## src/rtl/sigma_delta_modulator.sv

```systemverilog
// First-order error-feedback delta-sigma modulator with a 2-entry sample FIFO.
// Linearly interpolates between consecutive PCM samples across each OSR-cycle frame.
module sigma_delta_modulator #(
    parameter int unsigned WIDTH = 8,
    parameter int unsigned OSR   = 16
) (
    input  logic             CLK,
    input  logic             RST,
    input  logic [WIDTH-1:0] IN,
    input  logic             IN_VALID,
    output logic             IN_READY,
    output logic             OUT,
    output logic             UNDERRUN
);

    localparam int unsigned L  = $clog2(OSR);
    localparam int unsigned AW = WIDTH + L;
    localparam logic [WIDTH-1:0] MID    = WIDTH'(1 << (WIDTH - 1));
    localparam logic [L-1:0]     K_LAST = L'(OSR - 1);

    logic [L-1:0]            k_q, k_d;
    logic [1:0]              cnt_q, cnt_d;
    logic [1:0][WIDTH-1:0]   fifo_q, fifo_d;
    logic [WIDTH-1:0]        prev_q, prev_d;
    logic [WIDTH-1:0]        cur_q, cur_d;
    logic [AW-1:0]           acc_q, acc_d;
    logic                    out_q, out_d;
    logic                    underrun_q, underrun_d;
    logic                    in_ready_q, in_ready_d;

    logic                    push_c;
    logic                    boundary_c;
    logic                    pop_c;
    logic [AW-1:0]           v_c;
    logic [AW:0]             sum_c;

    // Next-state: FIFO (pop before push), frame bookkeeping, interpolation, modulator
    always_comb begin
        push_c     = IN_VALID && in_ready_q;
        boundary_c = (k_q == K_LAST);
        pop_c      = boundary_c && (cnt_q != 2'd0);

        k_d        = k_q + L'(1);
        fifo_d     = fifo_q;
        cnt_d      = cnt_q;
        prev_d     = prev_q;
        cur_d      = cur_q;

        if (boundary_c) begin
            prev_d = cur_q;
        end
        if (pop_c) begin
            cur_d     = fifo_q[0];
            fifo_d[0] = fifo_q[1];
            cnt_d     = cnt_q - 2'd1;
        end
        if (push_c) begin
            fifo_d[cnt_d[0]] = IN;
            cnt_d            = cnt_d + 2'd1;
        end

        in_ready_d = (cnt_d < 2'd2);
        underrun_d = boundary_c && (cnt_q == 2'd0);

        // prev*(OSR-k) + cur*k equals prev*OSR + (cur-prev)*k and stays unsigned
        v_c   = AW'(prev_q) * (AW'(OSR) - AW'(k_q)) + AW'(cur_q) * AW'(k_q);
        sum_c = {1'b0, acc_q} + {1'b0, v_c};
        acc_d = sum_c[AW-1:0];
        out_d = sum_c[AW];
    end

    always_ff @(posedge CLK or negedge RST) begin
        if (!RST) begin
            k_q        <= '0;
            cnt_q      <= '0;
            fifo_q     <= '0;
            prev_q     <= MID;
            cur_q      <= MID;
            acc_q      <= '0;
            out_q      <= 1'b0;
            underrun_q <= 1'b0;
            in_ready_q <= 1'b0;
        end else begin
            k_q        <= k_d;
            cnt_q      <= cnt_d;
            fifo_q     <= fifo_d;
            prev_q     <= prev_d;
            cur_q      <= cur_d;
            acc_q      <= acc_d;
            out_q      <= out_d;
            underrun_q <= underrun_d;
            in_ready_q <= in_ready_d;
        end
    end

    assign IN_READY = in_ready_q;
    assign OUT      = out_q;
    assign UNDERRUN = underrun_q;

endmodule
```

## config.mk

```make
export PLATFORM = ihp-sg13g2
export DESIGN_NAME = sigma_delta_modulator
export DESIGN_NICKNAME = d
export VERILOG_FILES = /design/src/rtl/sigma_delta_modulator.sv
export SDC_FILE = /design/constraint.sdc
export NUM_CORES = 1
export LEC_CHECK = 0
export BUFFER_PORTS_ARGS = -buffer_cell sg13g2_buf_2
export CORE_MARGIN = 22
export CORE_UTILIZATION = 55
export CTS_BUF_LIST = sg13g2_buf_16
export DETAILED_ROUTE_END_ITERATION = 7
export GPL_TIMING_DRIVEN = 0
export PLACE_DENSITY_LB_ADDON = 0.05
export SLEW_MARGIN = 25
export SYNTH_ARGS = -nofsm -noshare
export SYNTH_HDL_FRONTEND = slang
export SYNTH_SLANG_ARGS = --single-unit
export TNS_END_PERCENT = 1
```

## constraint.sdc

```tcl
create_clock -name CLK -period 4 [get_ports CLK]
set_clock_uncertainty 0.1 [all_clocks]
set_input_delay 0.6 -clock CLK [delete_from_list [all_inputs] [get_ports CLK]]
set_output_delay 0.6 -clock CLK [all_outputs]
set_load 0.005 [all_outputs]
```

Word-level counts from Yosys, hierarchy flattened
Cells that the tools add are included.
{"block": "word_totals", "register_bits": 53, "latch_bits": 0, "mem_bits_rw": 0, "rom_bits": 0, "elab_cells": 35, "mem_count": 0}
{"block": "classes", "addsub": 6, "multipliers": 2, "n_div": 0, "magnitude_cmp": 3, "n_eq_ne": 1, "shift": 0, "n_mux": 7, "bitwise_logic": 0, "n_reduce_logical": 6}
{"cell": "$mux 8", "count": 3}
{"cell": "$bwmux 16", "count": 1}
{"cell": "$add 12x12->13", "count": 1}
{"cell": "$add 12x12->12", "count": 1}
{"cell": "$mul 8x4->12", "count": 1}
{"cell": "$mul 9x6->12", "count": 1}
{"cell": "$demux 8 s1", "count": 1}
{"cell": "$sub 5x4->6 const A", "count": 1}
{"cell": "$add 4x1->4 const B", "count": 1}
{"cell": "$eq 4x4->1 const B", "count": 1}
{"cell": "$logic_and 1x1->1", "count": 4}
{"cell": "$mux 2", "count": 2}
{"cell": "$add 2x1->2 const B", "count": 1}
{"cell": "$logic_not 2->1", "count": 1}
{"cell": "$lt 1x2->1 const B", "count": 1}
{"cell": "$lt 2x2->1 const B", "count": 1}
{"cell": "$reduce_bool 2->1", "count": 1}
{"cell": "$sub 2x1->2 const B", "count": 1}
{"cell": "$ge 1x1->1 const B", "count": 1}

Depth between registers and ports, before layout
Gate-level depths: netlist (run 1).
{"block": "depth", "ltp_word": 9, "depth_mapped": 22}

Worst setup path before layout (run 1)
No wires, ideal clock.
{"block": "synth_timing", "kind": "register to register", "startpoint": "reg k_q[0]", "endpoint": "reg acc_q[10]", "setup_ns": 0.127, "arrival_ns": 3.010, "slack_ns": 0.763, "path_stages_with_launch": 21, "path_buffers": 3, "path_cell_list": "dfrbpq_1 -> buf_8 -> o21ai_1 -> buf_2 -> and2_1 -> buf_8 -> nand4_1 -> and3_1 -> a221oi_1 -> xor2_1 -> mux2_1 -> xor2_1 -> xor2_1 -> a221oi_1 -> xnor2_1 -> xor2_1 -> a221oi_1 -> nand3b_1 -> nand4_1 -> o21ai_1 -> xnor2_1"}
{"block": "synth_between", "elab_chain_len": 4, "word_cells_on_any_way": 5, "cone_classes": "3 x add/sub; 2 x mul"}
{"item": "from (decl)", "line_no": "21", "text": "logic [L-1:0] k_q, k_d;"}
{"item": "from (signal assigned)", "line_no": "84", "text": "k_q <= k_d;"}
{"item": "$sub 5x4->6", "line_no": "66", "text": "v_c = AW'(prev_q) * (AW'(OSR) - AW'(k_q)) + AW'(cur_q) * AW'(k_q);"}
{"item": "$mul 9x6->12", "line_no": "66"}
{"item": "$add 12x12->12 (*)", "line_no": "66"}
{"item": "$add 12x12->13 (*)", "line_no": "67", "text": "sum_c = {1'b0, acc_q} + {1'b0, v_c};"}
{"item": "net sum_c[10]", "line_no": "35", "text": "logic [AW:0] sum_c;"}
{"item": "to (signal assigned)", "line_no": "79", "text": "acc_q <= '0;"}
{"item": "to (signal assigned)", "line_no": "89", "text": "acc_q <= acc_d;"}
{"item": "to (decl)", "line_no": "26", "text": "logic [AW-1:0] acc_q, acc_d;"}
The timed path passes the listed nets; every way through them passes the cells marked *.
A chain may end at the register's enable or synchronous reset.

Worst setup path in the final report (run 1)
{"block": "layout_timing", "startpoint": "reg k_q[1]", "endpoint": "reg acc_q[10]"}
The elaborated chain is that of the path after synthesis.

==> results of run 1 <==
[layout make-up]
class / instances / area share
plain buffers: 79 / 0.0618
clock inverters: 3 / 0.00127
inverters: 27 / 0.0116
flip-flops and latches: 53 / 0.202
multi-input cells: 755 / 0.627
clock buffers: 9 / 0.0318
repair buffers: 101 / 0.0640
[through the flow]
stage	util	worst slack (ns)	cells	area [um^2]	setup TNS [ns]
floorplan	-	0.763	914	11500	0
global placement	0.561	0.231	927	11600	0
detailed placement	0.583	-0.301	989	12100	-0.973
CTS	0.607	0.00787	1007	12600	0
global route	0.618	-0.0322	1027	12800	-0.0573
finish	0.618	0.220	1027	12800	0
[state kept, by name, indices dropped and copies added (netlist names)]
signal and count:
k_q 4, fifo_q 16, cur_q 8, IN_READY 1
acc_q 12, prev_q 8, UNDERRUN 1, OUT 1
cnt_q 2
[repair_timing]
action,4_1_cts,5_1_grt
endpoints found under the setup margin,4,5
pin swaps,4,25
setup buffers,6,20
gates resized for setup,3,27
[cell families (layout without fill, tap and decap cells)]
kind of cell	count (synthesis)	in the layout	synth area share
AOI/OAI and AO/OA	234	234	0.214
xor gates and xnor gates	84	84	0.106
buffers and inverters	106	219	0.0812
DFF	53	53	0.225
muxes	29	29	0.0458
and+or+nand+nor	408	408	0.328
[worst paths after layout]
kind | from | end | slack [ns]
max reg2reg | k_q[1] | acc_q[10] | 0.22
min in group asynchronous | RST | prev_q[4] | 0.86
max in group asynchronous | RST | fifo_q[8] | 2.37
min reg2reg | fifo_q[1] | cur_q[1] | 0.18
min | fifo_q[1] | cur_q[1] | 0.18
max | k_q[1] | acc_q[10] | 0.22
[metal layers]
metal	wire, um	vias up	global-route usage
Metal1	-	3502	-
Metal2	13700	3307	0.259
Metal3	11100	368	0.142
Metal4	2240	6	0.00789
Metal5	39	-	0
[layout by cell type (no fill, tap or decap), types with 29 or more instances in the layout]
cell,count
o21ai_1,82
a21oi_1,58
dfrbpq_1,53
a21o_1,32
a221oi_1,31
nand3_1,29
a22oi_1,31
nor2_1,47
buf_1,98
xnor2_1,62
buf_2,66
inv_1,29
nand2_1,100
nor2b_1,35
[worst reg2reg max path, stage delays in order, from the launching register on]
cell and delay (ns):
dfrbpq_1 0.18, buf_8 0.08, buf_8 0.07, buf_2 0.13, nor3_2 0.28, mux2_1 0.17, o21ai_1 0.13, a21o_1 0.14
a221oi_1 0.13, buf_2 0.13, xor2_1 0.19, mux2_2 0.19, and2_1 0.11, nand4_1 0.17, a221oi_1 0.25, buf_1 0.13
a221oi_1 0.08, buf_4 0.12, or2_1 0.13, xnor2_1 0.15, o21ai_1 0.12, nand4_1 0.13, buf_4 0.11, o21ai_1 0.11
xnor2_1 0.12
==> qor.txt, run 1 <==
Status -> completed
Post-synth net total -> 925
Yosys top cell area share -> 0.225
Biggest area consumer among synthesized cells -> dfrbpq_1
Max-fanout violation count -> 0
Yosys warnings -> 1
Min Hold Slack -> 0.177 ns
Final Hold Viols -> 0
Post-synthesis cell type count -> 34
Synthesized flop and latch total -> 53
CTS tree -> done
DRT Wirelength -> 27.0 mm
Relative slew slack -> 0.862
Die H -> 189 um
Min-delay worst type -> reg -> reg
Slowest cell on the critical path -> nor3_2
Post-CTS Hold Buffers -> 0
Critical Path Stages -> 24
DR vias/cell -> 6.99
Fin. max-slew vios -> 0
Total grt overflow -> 0
Share of layout cells above drive strength 1 -> 0.101
Most common cell in the synthesized netlist -> nand2_1
WP buf/inv -> 7
Tap cells -> 0
Hold depth -> 2
Final Net Count -> 1037
Synth Cell Area -> 11500 um^2
Crit end category -> flip-flop
Layout Area Growth over Synthesis -> 11.3%
Gr usage total -> 0.0986
Maximum Capacitance Violations -> 0
Worst path required time -> 3.93 ns
Worst Setup Start Kind -> flip-flop
Clk slew on worst S/H paths -> 0.03 ns
Antenna-violating nets left -> 0
DR WL/cell -> 26.3 um
DR iter-0 viols -> 607
Inserted Clock Buffers -> 9
Crit-path max FO -> 8
Period Utilization, post-route -> 0.945
Maximum number of pins on one net before global-route repair -> 9
Skew-Pair Late Insertion Delay -> 0.17 ns
Max incr delay on CP -> 0.28 ns
Vias in the first global route -> 6804
Cells on worst reg2reg path -> 24
Critical Path AT -> 3.71 ns
Max Clock Freq -> 265 MHz
Vias -> 7183
Die X -> 189 um
Top delay family on crit path -> compound AO/OA/AOI/OAI gates
Crit-path cells -> buf_8 > buf_8 > buf_2 > nor3_2 > mux2_1 > o21ai_1 > a21o_1 > a221oi_1 > buf_2 > xor2_1 > mux2_2 > and2_1 > nand4_1 > a221oi_1 > buf_1 > a221oi_1 > buf_4 > or2_1 > xnor2_1 > o21ai_1 > nand4_1 > buf_4 > o21ai_1 > xnor2_1
Synth Area per Inst -> 12.6 um^2
# fillers -> 1177
Worst slew pin tran -> 0.347 ns
Post-Synthesis Cells -> 914
Drt pass-1 iters -> 5
GPL Wtd Cong -> 0.499
Port bufs -> 13
CTS root buffer -> buf_16
DRC viols -> 0
Num ports -> 14
Top_reg_cell synth -> dfrbpq_1
FP Rows -> 38
Initial Util -> 0.556
Initial antenna violation count -> 0
Register area share after synthesis -> 0.225
Multi-input gate area -> 8050 um^2
Clock Sinks -> 53
Finish-stage setup viols -> 0
Tmin final -> 3.78 ns
CTS H-tree depth -> 3
Core area -> 20800 um^2
Worst Setup Path Type -> reg -> reg
Synth top cells by count -> nand2_1 (101), o21ai_1 (82), xnor2_1 (62)
Ranking of synthesized cells by area -> dfrbpq_1 (23%), xnor2_1 (7.8%), o21ai_1 (6.5%)
Clock Path Buffers -> 2
First-pass GRT wire length -> 41.9 mm
N_diodes -> 0
Post-DP HPWL -> 21.7 mm
Register area -> 2600 um^2
DIE AREA -> 35600 um^2
Power of run 1 is left out: the tool's default activity adds up to more than one toggle a clock period on the data nets, which glitch-free logic cannot reach.
==> inputs of run 2 (changes only) <==
clock period = 4.1 ns   (was 4 ns; I/O delays follow)
==> run 2 against run 1 <==
  * First-iteration DRC count up 2.8%
  * Via count down 0.60%
  * Largest cell class unchanged
  * Highest routed layer unchanged
  * Critical endpoint unchanged
  * Worst setup slack worse by 0.0079 ns
  * Non-clock buffer count down 7
==> qor.txt, run 2 (synthesis gave the netlist of run 1 again) <==
Cells on worst reg2reg path -> 24 (unchanged)
Fin. max-slew vios -> 0 (unchanged)
Post-DP HPWL -> 21.7 mm (unchanged)
CTS H-tree depth -> 3 (unchanged)
DR iter-0 viols -> 624 (+2.8%)
DR WL/cell -> 26.4 um (+0.21%)
Setup TNS -> 0 ns (unchanged)
CTS root buffer -> buf_16
Antenna-violating nets left -> 0 (unchanged)
Max Clock Freq -> 257 MHz (-2.8%)
Vias in the first global route -> 6792 (-0.18%)
Tap cells -> 0 (unchanged)
Clk slew on worst S/H paths -> 0.03 ns (about the same)
Final Net Count -> 1030 (-0.68%)
Core area -> 20800 um^2 (unchanged)
Total grt overflow -> 0 (unchanged)
Gr usage total -> 0.0985 (-0.000137)
DRT Wirelength -> 26.9 mm (-0.47%)
Status -> completed
RR Endpoint -> acc_q[10]
Worst R2R Setup Slack -> 0.21 ns (about the same)
Worst Setup Path Type -> reg -> reg
# placed instances -> 989 (unchanged)
Worst slew pin tran -> 0.401 ns (+0.0543 ns)
Critical Path AT -> 3.82 ns (+0.11 ns)
Commonest non-fill, non-tap cells in the layout -> nand2_1 (101), buf_1 (98), o21ai_1 (82)
Vias -> 7140 (-0.60%)
Layout Area Growth over Synthesis -> 10.5%
GPL Wtd Cong -> 0.499 (unchanged)
Leading registers by flop count -> fifo_q x16, acc_q x12
Die X -> 189 um (unchanged)
Top reg by flops -> fifo_q
Drt pass-1 iters -> 5 (unchanged)
CTS tree -> done
Port bufs -> 13 (unchanged)
Worst Setup Start Kind -> flip-flop
Clock Sinks -> 53 (unchanged)
Relative slew slack -> 0.840 (-0.0217)
Worst path required time -> 4.03 ns (+0.10 ns)
FP Rows -> 38 (unchanged)
Finished Layout Cells -> 1020 (-0.68%)
Commonest non-fill, non-tap cell in the layout -> nand2_1
Maximum Capacitance Violations -> 0 (unchanged)
Crit end category -> flip-flop
N_diodes -> 0 (unchanged)
Skew-Pair Late Insertion Delay -> 0.17 ns (about the same)
Die H -> 189 um (unchanged)
CP endpoint -> acc_q[10]
Max-fanout violation count -> 0 (unchanged)
First-pass GRT wire length -> 41.9 mm (-0.14%)
CP Launch Point -> k_q[2]
DRC viols -> 0 (unchanged)
Finished Core Util -> 0.614 (-0.00437)
Period Utilization, post-route -> 0.948 (+0.00328)
Finish-stage setup viols -> 0 (unchanged)
Crit-path max FO -> 8 (unchanged)
# fillers -> 1179 (+0.17%)
Initial Util -> 0.556 (unchanged)
Reg2Reg Launch Point -> k_q[2]
DIE AREA -> 35600 um^2 (unchanged)
Clock Path Buffers -> 2 (unchanged)
DR vias/cell -> 7.00 (about the same)
Share of layout cells above drive strength 1 -> 0.0922 (-0.00911)
Inserted Clock Buffers -> 9 (unchanged)
Maximum number of pins on one net before global-route repair -> 9 (unchanged)
Num ports -> 14 (unchanged)
Min-delay worst type -> reg -> reg
Tmin final -> 3.89 ns (+0.108 ns)
Final Hold Viols -> 0 (unchanged)
Initial antenna violation count -> 0 (unchanged)
Post-CTS Hold Buffers -> 0 (unchanged)
Max FFs per register -> 16 (unchanged)
## run 2: changes by cell type in the layout (fill, tap and decap cells not counted), sizes merged
cell  change
buf       -7
## run 2: repair_timing
action                     CTS  global route
setup buffers                4            15
pin swaps                    3            15
setup endpoints to repair    4             4
resized for setup            2            18
## run 2: worst min-delay path by stage
stage	cells past startpoint	slack [ns]	from	endpoint
6_report	2	0.18	fifo_q[1]	cur_q[1]
5_1_grt	1	0.20	acc_q[0]	acc_q[0]
4_1_cts	2	0.18	fifo_q[1]	cur_q[1]
3_5_place_dp	2	0.17	fifo_q[1]	cur_q[1]
3_3_place_gp	1	0.16	fifo_q[7]	cur_q[7]
2_1_floorplan	1	0.14	fifo_q[7]	cur_q[7]
## run 2: cell type report
type                    instances  area, um^2  share of cell area
flip-flops and latches         53        2600               0.204
clock buffers                   9         408              0.0320
plain buffers                  79         787              0.0618
repair buffers                 94         753              0.0591
inverters                      27         149              0.0117
multi-input cells             755        8030               0.630
clock inverters                 3        16.3             0.00128
## run 2: through the flow
step | hold slack [ns] | setup slack (ns) | area (um^2)
final | 0.177 | 0.212 | 12700
after global routing | 0.197 | -0.0254 | 12700
after CTS | 0.184 | 0.0224 | 12600
after detailed placement | 0.173 | -0.201 | 12100
after global placement | 0.165 | 0.331 | 11600
after floorplan | 0.145 | 0.863 | 11500
## run 2: critical path: stages (launching register included)
cell	delay, ns
dfrbpq_1	0.17
buf_4	0.09
buf_2	0.09
buf_1	0.16
nor4_2	0.38
a22oi_1	0.25
xor2_1	0.16
xnor2_1	0.09
buf_2	0.12
xor2_1	0.16
nand3b_1	0.13
mux2_1	0.17
xor2_1	0.11
xor2_1	0.13
a221oi_1	0.23
buf_1	0.13
a221oi_1	0.08
buf_4	0.12
or2_1	0.13
xnor2_1	0.16
o21ai_1	0.12
nand4_1	0.13
buf_4	0.11
o21ai_1	0.11
xnor2_1	0.12
## run 2: metal layers
layer   GRT usage  wire [um]  vias up
Metal3      0.142      10900      378
Metal2      0.258      13600     3265
Metal5          0         68        -
Metal4    0.00789       2290        8
Metal1          -          -     3489
Power of run 2 is left out for the same reason.
